File: src/rtl/bw_full_adder.sv
// rtl/bw_full_adder.sv - 1-bit full adder cell for the Baugh-Wooley array
module bw_full_adder (
    input  logic a,
    input  logic b,
    input  logic cin,
    output logic s,
    output logic cout
);

    assign s    = a ^ b ^ cin;
    assign cout = (a & b) | (a & cin) | (b & cin);

endmodule

File: src/rtl/multiplier_mxn.sv
// rtl/multiplier_mxn.sv - registered MxN modified Baugh-Wooley multiplier, signed/unsigned by P
module multiplier_mxn #(
    parameter int M = 4,
    parameter int N = 4
) (
    input  logic           clk,
    input  logic           rst_n,
    input  logic [M-1:0]   a,
    input  logic [N-1:0]   b,
    input  logic           P,
    output logic [M+N-1:0] p
);

    localparam int W = M + N;

    // When M == N the two low injections add up to a single 2^M
    localparam logic [W-1:0] INJ_A   = {{(W-1){1'b0}}, 1'b1} << (M - 1);
    localparam logic [W-1:0] INJ_B   = {{(W-1){1'b0}}, 1'b1} << (N - 1);
    localparam logic [W-1:0] INJ_TOP = {1'b1, {(W-1){1'b0}}};
    localparam logic [W-1:0] INJ     = INJ_A + INJ_B + INJ_TOP;

    logic [N-1:0][W-1:0] rows;
    logic [N-1:0][W-1:0] s_v;
    logic [N-1:0][W-1:0] c_v;
    logic [W-1:0]        rc;
    logic [W-1:0]        p_d;
    logic [W-1:0]        p_q;

    always_comb begin
        rows = '0;
        for (int j = 0; j < N; j++) begin
            for (int i = 0; i < M; i++) begin
                rows[j][i+j] = (a[i] & b[j]) ^
                    (P & (((i == M-1) && (j < N-1)) || ((j == N-1) && (i < M-1))));
            end
        end
    end

    // Row 0 seeds the sum vector; the mode constant rides in the carry vector
    assign s_v[0] = rows[0];
    assign c_v[0] = INJ & {W{P}};

    genvar j, k;
    generate
        for (j = 1; j < N; j++) begin : g_row
            logic [W-2:0] cy;
            for (k = 0; k < W; k++) begin : g_col
                if (k == W-1) begin : g_top
                    assign s_v[j][k] = s_v[j-1][k] ^ c_v[j-1][k] ^ rows[j][k];
                end else begin : g_fa
                    bw_full_adder u_fa (
                        .a    (s_v[j-1][k]),
                        .b    (c_v[j-1][k]),
                        .cin  (rows[j][k]),
                        .s    (s_v[j][k]),
                        .cout (cy[k])
                    );
                end
            end
            assign c_v[j] = {cy, 1'b0};
        end

        assign rc[0] = 1'b0;
        for (k = 0; k < W; k++) begin : g_rca
            if (k == W-1) begin : g_top
                assign p_d[k] = s_v[N-1][k] ^ c_v[N-1][k] ^ rc[k];
            end else begin : g_fa
                bw_full_adder u_fa (
                    .a    (s_v[N-1][k]),
                    .b    (c_v[N-1][k]),
                    .cin  (rc[k]),
                    .s    (p_d[k]),
                    .cout (rc[k+1])
                );
            end
        end
    endgenerate

    always_ff @(posedge clk or negedge rst_n) begin
        if (!rst_n) begin
            p_q <= '0;
        end else begin
            p_q <= p_d;
        end
    end

    assign p = p_q;

endmodule

File: config.mk
export PLATFORM = ihp-sg13g2
export DESIGN_NAME = multiplier_mxn
export DESIGN_NICKNAME = d
export VERILOG_FILES = /design/src/rtl/bw_full_adder.sv /design/src/rtl/multiplier_mxn.sv
export SDC_FILE = /design/constraint.sdc
export NUM_CORES = 1
export LEC_CHECK = 0
export BUFFER_PORTS_ARGS = -buffer_cell sg13g2_buf_2
export CAP_MARGIN = 5
export CELL_PAD_IN_SITES_DETAIL_PLACEMENT = 1
export CELL_PAD_IN_SITES_GLOBAL_PLACEMENT = 1
export CORE_AREA = 18 18 85 88
export CTS_CLUSTER_DIAMETER = 60
export DETAILED_ROUTE_END_ITERATION = 16
export DIE_AREA = 0 0 103 106
export PLACE_DENSITY = 0.74
export SYNTH_ARGS = -nofsm -noshare
export SYNTH_HDL_FRONTEND = slang
export SYNTH_SLANG_ARGS = --single-unit
File: constraint.sdc
create_clock -name clk -period 2 [get_ports clk]
set_clock_uncertainty 0.15 [all_clocks]
set_input_delay 0.4 -clock clk [delete_from_list [all_inputs] [get_ports clk]]
set_output_delay 0.4 -clock clk [all_outputs]
set_load 0.01 [all_outputs]
# Yosys cells after proc, flatten, opt, wreduce, memory -nomap -nowiden
# Cells that the tools add are included.
# totals
regBits	8
in_bits	11
output_inout_bits	8
# op_classes
bitwise_logic	94
# op_table
operator	count
1-bit bitwise AND	47
1-bit XOR	31
1-bit OR	16

# Logic depth before layout (Yosys ltp)
# Gate-level depths: netlist (run 1).
# depth
ltp_word	16
ltp_mapped	10
ltp_nobuf	8

# Cells and area by module
# A second synthesis (run 1) with hierarchy kept.
# hier_totals
hier_cells	176
area_unflattened_um2	2161.0
# by_module_without_submodules
module	instances	cells_each	area_each_um2	seq_area_each_um2
bw_full_adder	28	5	52.6	0.0
multiplier_mxn	1	36	687.7	391.9

# Least setup slack after synthesis (run 1)
# OpenSTA, ideal clock, no wires.
# synth_path
kind	input-to-reg
from	input port b[0]
to	register p_q[7] (netlist: p[7])
t_arrival_ps	1543
required_ps	1726
path_slack_ps	183
stages	9
n_path_buf	2
cell_sequence	buf_8 > buf_8 > nand4_1 > a221oi_1 > nand2b_2 > a221oi_1 > o21ai_1 > and4_1 > or4_1
# synth_via
elab_chain_len	16
word_cells_on_any_way	57
classes_between	57 x bitwise
# synth_lines
element	line_no	source
from (decl)	multiplier_mxn.sv:9	input logic [N-1:0] b,
1-bit bitwise AND	multiplier_mxn.sv:33	rows[j][i+j] = (a[i] & b[j]) ^
1-bit XOR, or another cell as far along	multiplier_mxn.sv:33	
1-bit XOR / 1-bit bitwise AND (equally long branches)	bw_full_adder.sv:10, bw_full_adder.sv:11	
1-bit bitwise AND, or another cell as far along	bw_full_adder.sv:11	assign cout = (a & b) | (a & cin) | (b & cin);
1-bit OR / 1-bit XOR (equally long branches)	bw_full_adder.sv:11, bw_full_adder.sv:10	
1-bit OR / 1-bit bitwise AND (equally long branches)	bw_full_adder.sv:11	
1-bit bitwise AND, or another cell as far along	bw_full_adder.sv:11	
1-bit OR / 1-bit XOR (equally long branches)	bw_full_adder.sv:11, bw_full_adder.sv:10	
1-bit OR / 1-bit bitwise AND (equally long branches)	bw_full_adder.sv:11	
1-bit bitwise AND	bw_full_adder.sv:11	
1-bit OR (2 in series)	bw_full_adder.sv:11	
1-bit bitwise AND	bw_full_adder.sv:11	
1-bit OR	bw_full_adder.sv:11	
1-bit OR *	bw_full_adder.sv:11	
1-bit XOR *	multiplier_mxn.sv:66	assign p_d[k] = s_v[N-1][k] ^ c_v[N-1][k] ^ rc[k];
net p_d[7]	multiplier_mxn.sv:26	logic [W-1:0] p_d;
to (signal assigned)	multiplier_mxn.sv:83	p_q <= p_d;
to (decl)	multiplier_mxn.sv:27	logic [W-1:0] p_q;
# Mark *: on every way through the listed nets, which the timed path passes. The rest lies on a longest branch.

# Worst setup path in the final report (run 1)
# layout_path
from	input port P
to	register p_q[7] (netlist: p[7])
# layout_via
elab_chain_len	15
word_cells_on_any_way	59
classes_between	59 x bitwise
# layout_lines
element	line_no	source
from (decl)	multiplier_mxn.sv:10	input logic P,
1-bit XOR	multiplier_mxn.sv:33	
1-bit XOR	bw_full_adder.sv:10	assign s = a ^ b ^ cin;
1-bit bitwise AND / 1-bit XOR (equally long branches)	bw_full_adder.sv:11, bw_full_adder.sv:10	
1-bit OR / 1-bit XOR (equally long branches)	bw_full_adder.sv:11, bw_full_adder.sv:10	
1-bit OR / 1-bit bitwise AND (equally long branches)	bw_full_adder.sv:11	
1-bit bitwise AND, or another cell as far along	bw_full_adder.sv:11	
1-bit OR / 1-bit XOR (equally long branches)	bw_full_adder.sv:11, bw_full_adder.sv:10	
1-bit OR / 1-bit bitwise AND (equally long branches)	bw_full_adder.sv:11	
1-bit bitwise AND	bw_full_adder.sv:11	
1-bit OR (2 in series)	bw_full_adder.sv:11	
1-bit bitwise AND	bw_full_adder.sv:11	
1-bit OR (2 in series)	bw_full_adder.sv:11	
1-bit XOR *	multiplier_mxn.sv:66	
net p_d[7]	multiplier_mxn.sv:26	
# Marks and branches as above.

==> qor.yml, run 1 <==
status: "finished, final reports clean"
cts_resized: 0
regArea_um2: 392
ys_ff_latch: 8
pwr-share-comb: 0.372
drt_iter0_markers: 43
htreeDepth: 1
p_switching_w: 0.000136
route.metal3.wl_um: 1440
min_path_cells: 2
postCtsSetupRepairBufs: 0
clock_sinks: 8
core_area_um2: 4540
drc: 0
synth.distinct_cells: 29
metal2Wirelength_um: 2080
internal_power_w: 0.000386
initial_core_util: 0.374
cap_violations: 0
period_share: 0.935
rsz0062_at_grt: "no"
fin_total_pwr_w: 0.000522
hold_path.startpoint: "a[0]"
hold_buffers: 0
min_period_ns: 1.87
finalWirelength_um: 3520
numCtsBuffers: 3
min_to: "p[0]"
final_core_util: 0.425
cp-startpoint: "P"
die-area_um2: 10900
num_rows: 18
num_vias: 935
port-buffer-count: 18
final_common_cell: "buf_2"
ys_warn_count: 1
grt_usage: 0.0459
drv_fanout: 0
grt_pass1_vias: 999
die-height_um: 106
start_kind: "primary input"
wl_per_cell_um: 21.5
arrival_ns: 1.75
end_kind: "flip-flop"
seqPwrFrac: 0.514
finalWeightedCongestion: 0.471
io_pins: 19
layout.nets: 177
required_ns: 1.88
overflow: 0
n_fill_cell: 378
cts.path.max_buffers: 2
setup.worst_path.class: "primary input to flip-flop"
setup_viol: 0
fmax_ghz: 0.535
hold_viol: 0
synth-seq-area-share: 0.231
avgSynthCellArea_um2: 13.6
numPlacedInstances: 159
worst_pin_slew_ns: 0.237
finalNonFillerCells: 164
p_leak_nw: 150
final_cell_mix: "25 x buf_2, 22 x buf_1, 13 x o21ai_1, 12 x xnor2_1, 11 x nand2_1"
first_pass_iters: 4
synth-main-ff-cell: "dfrbpq_1"
syn_area_um2: 1700
multi_input_area_um2: 1100
cts_tree: "built"
drt-vias-per-instance: 5.70
nWellTaps: 0
clk_pin_slew_ns: 0.04
p_per_area_nw_per_um2: 270
vdd_drop_max_mv: 0.710
layout-drive-gt1-share: 0.195
root_buffer: "buf_2"
syn_inst: 125
grt_pass1_wl_um: 5750
drtAntennaViolNets: 0
finalMaxSlewViolations: 0
largest_register_ffs: 8
grt_max_degree: 9
area_delta_synth_final_pct: 13.8
diodes: 0
antenna_found_initial: 0
syn_nets: 136
relSlewSlack: 0.905
die_x_um: 103
pwr-share-clk: 0.113
routed-wl-metal4_um: 7
swShare: 0.260
dpl.hpwl_um: 2920
holdCritPathClass: "primary input to flip-flop"
cp_max_fo: 8
-- power groups by stage --
| stage | Combinational [W] | Sequential (W) | Clock, W |
|---|---|---|---|
| finish | 0.000194 | 0.000269 | 0.0000592 |
| global route | 0.000217 | 0.000270 | 0.0000685 |
| CTS | 0.000195 | 0.000269 | 0.0000612 |
| detailed placement | 0.000194 | 0.000271 | 0 |
| global placement | 0.000189 | 0.000270 | 0 |
| floorplan | 0.000119 | 0.000280 | 0 |
-- synthesized netlist by cell type, types with 3 or more instances --
library cell	n	area share
a21oi_1	7	0.037
a221oi_1	5	0.043
a22oi_1	3	0.019
and2_1	4	0.021
buf_4	4	0.034
buf_8	5	0.070
dfrbpq_1	8	0.23
inv_1	6	0.019
mux2_1	3	0.032
nand2_1	11	0.047
nand2b_1	5	0.027
nand3_1	3	0.016
nor2_1	10	0.043
nor2b_1	4	0.021
o21ai_1	13	0.070
xnor2_1	12	0.10
xor2_1	4	0.034
-- through the flow --
stage	worst slack [ns]	instance area [µm²]	hold WS [ns]	setup TNS [ns]
after global routing	0.00319	1930	0.318	0
after floorplan	0.183	1700	0.347	0
after CTS	0.127	1920	0.310	0
after detailed placement	-0.0401	1890	0.471	-0.0401
final	0.129	1930	0.311	0
after global placement	0.0309	1890	0.468	0
-- cells by family after synthesis --
| family | Yosys count | share of synthesized area |
|---|---|---|
| muxes | 3 | 0.0321 |
| and+or+nand+nor | 53 | 0.292 |
| buffers and inverters | 15 | 0.123 |
| AOI/OAI and AO/OA | 30 | 0.185 |
| DFF | 8 | 0.231 |
| xor gates and xnor gates | 16 | 0.137 |
-- layout make-up --
cell class                      count  share of cell area
Timing Repair Buffer               45               0.198
Inverter                            6              0.0169
Multi-Input combinational cell    102               0.568
Clock buffer                        3              0.0141
Sequential cell                     8               0.203
-- critical path, cell delays in order --
cell and delay, ns:
buf_2 0.10, buf_1 0.10, nand4_1 0.11, a221oi_1 0.22, buf_2 0.15, nand2b_2 0.07, a221oi_1 0.17, o21ai_1 0.12
and4_1 0.10, or4_1 0.21
-- metal layers --
layer,track usage,up-vias,part of all wire
Metal1,-,515,-
Metal2,0.132,418,0.59
Metal3,0.0630,2,0.41
Metal4,0,0,0.0020
Metal5,0,-,0
-- how the worst max path moves through the flow --
stage | end | cells past startpoint
floorplan | p[7] | 9
global placement | p[7] | 10
detailed placement | p[7] | 10
CTS | p[7] | 10
global route | p[7] | 11
finish | p[7] | 10
No activity file was read; power rests on OpenSTA's default activity.
==> run 2: changes to the inputs <==
--- a/config.mk
+++ b/config.mk
@@ -6,14 +6,15 @@
 export NUM_CORES = 1
 export LEC_CHECK = 0
 export BUFFER_PORTS_ARGS = -buffer_cell sg13g2_buf_2
-export CAP_MARGIN = 5
+export CAP_MARGIN = 20
 export CELL_PAD_IN_SITES_DETAIL_PLACEMENT = 1
 export CELL_PAD_IN_SITES_GLOBAL_PLACEMENT = 1
-export CORE_AREA = 18 18 85 88
+export CORE_AREA = 18 18 102 88
 export CTS_CLUSTER_DIAMETER = 60
 export DETAILED_ROUTE_END_ITERATION = 16
-export DIE_AREA = 0 0 103 106
+export DIE_AREA = 0 0 120 106
 export PLACE_DENSITY = 0.74
 export SYNTH_ARGS = -nofsm -noshare
 export SYNTH_HDL_FRONTEND = slang
+export SYNTH_HIERARCHICAL = 1
 export SYNTH_SLANG_ARGS = --single-unit
==> run 2 against run 1 <==
Against the previous run:
- the flow now finishes with violations (negative setup slack)
- sequential power rose by 34%
- die area rose by 17%
- area after synthesis rose by 27%
- maximum frequency fell by 9.1%
- flip-flop and latch count did not move
- synthesized cell count rose by 41%
- first-iteration DRC count rose by 16%
- non-clock buffer count rose by 15
- utilization rose by 15 points
- global-route usage fell by 0.15 points
- total power rose by 120%
- clock-buffer cell count did not move
- largest power group is now combinational cells
==> qor.yml, run 2 <==
core_area_um2: 5680  # was 4540 µm²
arrival_ns: 1.95  # was 1.75 ns
grt_max_degree: 9  # unchanged
initial_core_util: 0.380  # was 0.374
diodes: 0  # unchanged
synth.distinct_cells: 8  # was 29
post_dp_cell_area_um2: 3070  # was 1890 µm²
die-area_um2: 12700  # was 10900 µm²
first_pass_iters: 2  # was 4
metal2Wirelength_um: 2320  # was 2080 µm
layout.nets: 313  # was 177
synth-main-ff-cell: "dfrbpq_1"  # unchanged
port-buffer-count: 18  # unchanged
grt_usage: 0.0445  # was 0.0459
grt_pass1_wl_um: 6780  # was 5750 µm
synth_top_area_frac: 0.443  # was 0.231
cap_violations: 0  # unchanged
period_share: 1.03  # was 0.935
synth-seq-area-share: 0.181  # was 0.231
min_period_ns: 2.06  # was 1.87 ns
crit_slowest_cell: "xnor2_1"  # was a221oi_1
drc: 0  # unchanged
path_delay_family: "XOR/XNOR gates"  # was compound AO/OA/AOI/OAI gates
fin_area_um2: 3260  # was 1930 µm²
end_kind: "flip-flop"  # unchanged
finalWirelength_um: 3960  # was 3520 µm
final_common_cell: "xnor2_1"  # was buf_2
drtAntennaViolNets: 0  # unchanged
root_buffer: "buf_4"  # was buf_2
violations: "negative setup slack"
overflow: 0  # unchanged
internal_power_w: 0.000756  # was 0.000386 W
relSlewSlack: 0.932  # was 0.905
p_leak_nw: 133  # was 150 nW
ys_top_cells_by_area: "xnor2_1 44%, nor2_1 19%, dfrbpq_1 18%"  # was dfrbpq_1 23%, xnor2_1 10%, buf_8 7.0%
drv_fanout: 0  # unchanged
grt_pass1_vias: 1347  # was 999
numCtsBuffers: 3  # unchanged
nWellTaps: 0  # unchanged
finalMaxSlewViolations: 0  # unchanged
holdCritPathClass: "primary input to async pin"  # was primary input to flip-flop
io_pins: 19  # unchanged
final_cell_mix: "66 x xnor2_1, 63 x tielo, 47 x nor2_1, 41 x buf_1, 24 x a21oi_1"  # was 25 x buf_2, 22 x buf_1, 13 x o21ai_1, 12 x xnor2_1, 11 x nand2_1
p_per_area_nw_per_um2: 355  # was 270 nW/µm²
rsz0062_at_grt: "yes"  # was no
max_stage_delay_ns: 0.15  # was 0.22 ns
synth_commonest_cells: "66 x xnor2_1, 56 x nor2_1, 28 x a21oi_1"  # was 13 x o21ai_1, 12 x xnor2_1, 11 x nand2_1
cts.path.max_buffers: 2  # unchanged
ys_ff_latch: 8  # unchanged
p_switching_w: 0.000397  # was 0.000136 W
fmax_ghz: 0.486  # was 0.535 GHz
finalWeightedCongestion: 0.502  # was 0.471
dp_slack_ns: -0.227  # was -0.0401 ns
wl_per_cell_um: 13.2  # was 21.5 µm
layout-drive-gt1-share: 0.123  # was 0.195
die_x_um: 120  # was 103 µm
route.metal3.wl_um: 1640  # was 1440 µm
routed-wl-metal4_um: 0  # was 7 µm
swShare: 0.344  # was 0.260
largest_register_ffs: 8  # unchanged
status: "complete, but fails checks"  # was finished, final reports clean
cts_tree: "built"  # unchanged
vdd_drop_max_mv: 2.32  # was 0.710 mV
finalSetupTns_ns: -0.0579  # was 0 ns
path_cells: "buf_8 -> nand2_1 -> xnor2_1 -> xnor2_1 -> xnor2_1 -> xnor2_1 -> xnor2_1 -> a21oi_2 -> nor2_2 -> a21oi_2 -> nor2_2 -> a21oi_2 -> nor2_2 -> xnor2_1 -> xnor2_1 -> xnor2_1"  # was buf_2 -> buf_1 -> nand4_1 -> a221oi_1 -> buf_2 -> nand2b_2 -> a221oi_1 -> o21ai_1 -> and4_1 -> or4_1
num_rows: 18  # unchanged
clk_pin_slew_ns: 0.03  # was 0.04 ns
n_fill_cell: 450  # was 378
die-height_um: 106  # unchanged
htreeDepth: 1  # unchanged
syn_area_um2: 2160  # was 1700 µm²
pwr-share-comb: 0.614  # was 0.372
setup.worst_path.class: "primary input to flip-flop"  # unchanged
cp_max_fo: 3  # was 8
ys_warn_count: 31  # was 1
required_ns: 1.89  # was 1.88 ns
avgSynthCellArea_um2: 12.3  # was 13.6 µm²
setup_ws_ns: -0.0579  # was 0.129 ns
synth_top_area_cell: "xnor2_1"  # was dfrbpq_1
clock_sinks: 8  # unchanged
start_kind: "primary input"  # unchanged
num_vias: 1228  # was 935
finalNonFillerCells: 300  # was 164
drt-vias-per-instance: 4.09  # was 5.70
pwr-share-clk: 0.075  # was 0.113
numPlacedInstances: 294  # was 159
seqPwrFrac: 0.312  # was 0.514
cpMostUsedCell: "xnor2_1"
dpl.hpwl_um: 3420  # was 2920 µm
hold_viol: 0  # unchanged
syn_inst: 176  # was 125
area_delta_synth_final_pct: 50.6  # was 13.8%
antenna_found_initial: 0  # unchanged
setup_viol: 1  # was 0
drt_iter0_markers: 50  # was 43
path_buf_inv: 1  # was 3
synth_most_common_cell: "xnor2_1"  # was o21ai_1
hold_buffers: 0  # unchanged
worst_pin_slew_ns: 0.171  # was 0.237 ns
run 2: changes by cell type in the layout (fill, tap and decap cells not counted), moves of 13 or more:
cell,before,now
tielo,0,63
xnor2_1,12,66
nor2_1,10,47
buf_1,22,41
a21oi_1,7,24
o21ai_1,13,0
run 2: metal layers:
metal	up-vias	part of all wire	global-route usage
Metal1	752	-	-
Metal4	0	0	0
Metal3	0	0.41	0.0721
Metal5	-	0	0
Metal2	476	0.59	0.111
run 2: per-stage QoR:
stage               hold WS [ns]  utilization  power [W]
global placement           0.478        0.540   0.000992
detailed placement         0.480        0.540    0.00101
CTS                        0.335        0.555    0.00113
finish                     0.336        0.573    0.00115
floorplan                  0.347            -   0.000830
global route               0.336        0.573    0.00126
run 2: kinds of logic (layout without fill, tap and decap cells):
group,after synthesis,in the layout,share of synthesized area
other cells,1,63,0.00336
compound gates,28,28,0.118
xor+xnor,66,66,0.443
buf+inv,1,63,0.00420
flops,8,8,0.181
simple gates,72,72,0.250
run 2: final timing paths:
| kind | from | endpoint | slack [ns] | depth (start not counted) |
|---|---|---|---|---|
| worst max-delay path | a[3] | p[7] | -0.06 | 16 |
| worst min-delay path | rst_n | p[0] | 0.34 | 1 |
| max in group asynchronous | rst_n | p[3] | 1.34 | 1 |
| min in group clk | P | p[7] | 0.46 | 4 |
run 2: layout make-up:
class | count | area, µm² | share of cell area
Clock buffer | 3 | 43.5 | 0.0134
Multi-Input combinational cell | 166 | 1810 | 0.557
Sequential cell | 8 | 392 | 0.120
Tie cell | 63 | 457 | 0.140
Timing Repair Buffer | 60 | 550 | 0.169
run 2: power by group through the flow:
stage | Sequential [W] | Combinational [W] | Clock, W
3_5_place_dp | 0.000362 | 0.000648 | 0
2_1_floorplan | 0.000381 | 0.000449 | 0
6_report | 0.000360 | 0.000708 | 0.0000861
3_3_place_gp | 0.000361 | 0.000630 | 0
4_1_cts | 0.000360 | 0.000680 | 0.0000897
5_1_grt | 0.000365 | 0.000801 | 0.0000959
run 2: timing repair:
action	4_1_cts	5_1_grt
gates resized for setup	7	8
pin swaps	7	18
setup endpoints to repair	1	2
setup buffers	2	3
==> run 3: changes to the inputs <==
--- a/config.mk
+++ b/config.mk
@@ -5,15 +5,16 @@
 export SDC_FILE = /design/constraint.sdc
 export NUM_CORES = 1
 export LEC_CHECK = 0
+export ABC_AREA = 1
 export BUFFER_PORTS_ARGS = -buffer_cell sg13g2_buf_2
 export CAP_MARGIN = 20
 export CELL_PAD_IN_SITES_DETAIL_PLACEMENT = 1
 export CELL_PAD_IN_SITES_GLOBAL_PLACEMENT = 1
-export CORE_AREA = 18 18 102 88
+export CORE_AREA = 18 18 109 94
 export CTS_CLUSTER_DIAMETER = 60
 export DETAILED_ROUTE_END_ITERATION = 16
-export DIE_AREA = 0 0 120 106
-export PLACE_DENSITY = 0.74
+export DIE_AREA = 0 0 127 112
+export PLACE_DENSITY = 0.76
 export SYNTH_ARGS = -nofsm -noshare
 export SYNTH_HDL_FRONTEND = slang
 export SYNTH_HIERARCHICAL = 1
==> run 3 against run 2 <==
Against the previous run:
- the flow still finishes with violations (negative setup slack)
- via count rose by 33%
- sequential share of layout area is 1.3 points lower
- flip-flop and latch count did not move
- wire length grew 23%
- synthesized cell count up 41%
- sequential power down 12%
- largest power group unchanged
- critical path depth grew 6
==> qor.yml, run 3 <==
clock_sinks: 8  # unchanged
metal3_usage: 0.0792  # was 0.0721
metal4_usage: 0  # unchanged
synth_top_area_frac: 0.295  # was 0.443
p_per_area_nw_per_um2: 268  # was 355 nW/µm²
synth_commonest_cells: "105 x nand2_1, 36 x xnor2_1, 28 x a21oi_1, 28 x nor2b_1, 28 x or2_1"  # was 66 x xnor2_1, 56 x nor2_1, 28 x a21oi_1
status: "complete, but fails checks"  # unchanged
die-area_um2: 14200  # was 12700 µm²
ys_ff_latch: 8  # unchanged
post_dp_cell_area_um2: 3570  # was 3070 µm²
period_share: 1.17  # was 1.03
finalSetupTns_ns: -0.499  # was -0.0579 ns
top_usage_layer: "Metal2"  # unchanged
synthSimpleGateAreaFrac: 0.496  # was 0.250
wl_per_cell_um: 12.6  # was 13.2 µm
min_period_ns: 2.34  # was 2.06 ns
p_switching_w: 0.000334  # was 0.000397 W
setup.worst_path.class: "primary input to flip-flop"  # unchanged
syn_inst: 249  # was 176
finalWeightedCongestion: 0.488  # was 0.502
final_core_util: 0.560  # was 0.573
grtUsagemetal2: 0.127  # was 0.111
multi_input_area_um2: 2130  # was 1810 µm²
io_pins: 19  # unchanged
finalNonFillerCells: 385  # was 300
grt_pass1_vias: 1832  # was 1347
finalMaxSlewViolations: 0  # unchanged
layout-drive-gt1-share: 0.0987  # was 0.123
setup_viol: 2  # was 1
pwr-share-comb: 0.585  # was 0.614
drt_iter0_markers: 66  # was 50
clk_pin_slew_ns: 0.03  # about the same
num_rows: 19  # was 18
synth.distinct_cells: 11  # was 8
grt_max_degree: 9  # unchanged
largest_register_ffs: 8  # unchanged
violations: "negative setup slack"  # unchanged
arrival_ns: 2.23  # was 1.95 ns
final_cell_mix: "96 x nand2_1, 59 x buf_1, 57 x tielo, 36 x xnor2_1, 28 x or2_1"  # was 66 x xnor2_1, 63 x tielo, 47 x nor2_1, 41 x buf_1, 24 x a21oi_1
relSlewSlack: 0.922  # was 0.932
worst_pin_slew_ns: 0.195  # was 0.171 ns
initial_core_util: 0.396  # was 0.380
synth_compound_area_frac: 0.0985  # was 0.118
diodes: 0  # unchanged
dp_slack_ns: -0.520  # was -0.227 ns
fmax_ghz: 0.428  # was 0.486 GHz
dpl.hpwl_um: 4340  # was 3420 µm
cts.path.max_buffers: 2  # unchanged
drtAntennaViolNets: 0  # unchanged
swShare: 0.342  # was 0.344
num_vias: 1637  # was 1228
seqPwrFrac: 0.324  # was 0.312
cp_max_fo: 3  # unchanged
synth.mux.area_fraction: 0  # unchanged
avgSynthCellArea_um2: 10.4  # was 12.3 µm²
synth_most_common_cell: "nand2_1"  # was xnor2_1
final_common_cell: "nand2_1"  # was xnor2_1
layout.nets: 398  # was 313
synth-main-ff-cell: "dfrbpq_1"  # unchanged
port-buffer-count: 18  # unchanged
htreeDepth: 1  # unchanged
required_ns: 1.90  # was 1.89 ns
grt_usage: 0.0501  # was 0.0445
drt-vias-per-instance: 4.25  # was 4.09
ys_top_cells_by_area: "nand2_1 30%, xnor2_1 20%, dfrbpq_1 15%"  # was xnor2_1 44%, nor2_1 19%, dfrbpq_1 18%
grt_pass1_wl_um: 8690  # was 6780 µm
finalWirelength_um: 4870  # was 3960 µm
p_leak_nw: 141  # was 133 nW
drc: 0  # unchanged
pwr-share-clk: 0.091  # was 0.075
synth_xor_area_frac: 0.208  # was 0.443
syn_area_um2: 2580  # was 2160 µm²
ys_warn_count: 31  # unchanged
core_area_um2: 6520  # was 5680 µm²
die-height_um: 112  # was 106 µm
first_pass_iters: 4  # was 2
die_x_um: 127  # was 120 µm
end_kind: "flip-flop"  # unchanged
overflow: 0  # unchanged
fin_area_um2: 3650  # was 3260 µm²
synth_comb_area_leader: "simple AND/OR/NAND/NOR gates"  # was XOR/XNOR gates
regArea_um2: 392  # unchanged
holdCritPathClass: "primary input to async pin"  # unchanged
hold_buffers: 0  # unchanged
cap_violations: 0  # unchanged
cts_tree: "built"  # unchanged
numPlacedInstances: 380  # was 294
n_fill_cell: 586  # was 450
internal_power_w: 0.000642  # was 0.000756 W
area_delta_synth_final_pct: 41.4  # was 50.6%
start_kind: "primary input"  # unchanged
setup_ws_ns: -0.337  # was -0.0579 ns
numCtsBuffers: 3  # unchanged
vdd_drop_max_mv: 5.65  # was 2.32 mV
synth-seq-area-share: 0.152  # was 0.181
antenna_found_initial: 0  # unchanged
hold_viol: 0  # unchanged
synth_top_area_cell: "nand2_1"  # was xnor2_1
root_buffer: "buf_4"  # unchanged
rsz0062_at_grt: "yes"  # unchanged
nWellTaps: 0  # unchanged
drv_fanout: 0  # unchanged
run 3: final timing paths:
check,start,endpoint,cells past startpoint
max in group asynchronous,rst_n,p[0],1
max,a[3],p[7],22
min,rst_n,p[4],1
min in group clk,p[3],p[3],1
run 3: layout make-up:
class / count / area share
clock buffer: 3 / 0.0119
sequential: 8 / 0.107
inverter: 12 / 0.0184
tie: 57 / 0.113
timing repair buffer: 78 / 0.165
multi-input combinational: 227 / 0.584
run 3: cells by family after synthesis:
kind of cell / count (synthesis)
simple gates: 162
xor+xnor: 37
compound gates: 28
buf+inv: 13
flops: 8
other cells: 1
run 3: power groups by stage:
stage / combinational (W) / sequential [W] / clock, W
6_report: 0.000571 / 0.000316 / 0.0000886
5_1_grt: 0.000651 / 0.000322 / 0.000101
4_1_cts: 0.000556 / 0.000317 / 0.0000901
3_5_place_dp: 0.000548 / 0.000318 / 0
3_3_place_gp: 0.000528 / 0.000318 / 0
2_1_floorplan: 0.000358 / 0.000334 / 0
run 3: layer usage:
layer   vias up  routed length [µm]
Metal4        0                  30
Metal3        7                2060
Metal1      987                   -
Metal2      643                2790
Metal5        -                   0
run 3: through the flow:
step,total power (W),hold WS [ns]
global placement,0.000845,0.480
CTS,0.000962,0.335
finish,0.000976,0.332
floorplan,0.000692,0.347
global route,0.00107,0.334
detailed placement,0.000866,0.479
run 3: worst max-delay path, cell delays in order:
cell and delay [ns]:
buf_2 0.06, nand2_1 0.06, xnor2_1 0.13, or2_1 0.14
nand2_2 0.04, nand2_2 0.07, or2_1 0.13, nand2_2 0.04
nand2_2 0.06, xnor2_1 0.10, nand2_1 0.08, nand2_2 0.05
or2_1 0.07, nor2b_2 0.14, or2_1 0.11, nor2b_2 0.12
or2_1 0.09, nor2b_2 0.13, inv_2 0.04, nand2_2 0.04
nand3_1 0.09, nand2_1 0.05
run 3: what timing repair did:
item,4_1_cts,5_1_grt
gates resized for setup,3,1
setup buffers,1,1
setup endpoints to repair,2,3
pin swaps,1,2
hold endpoints to repair,0,0
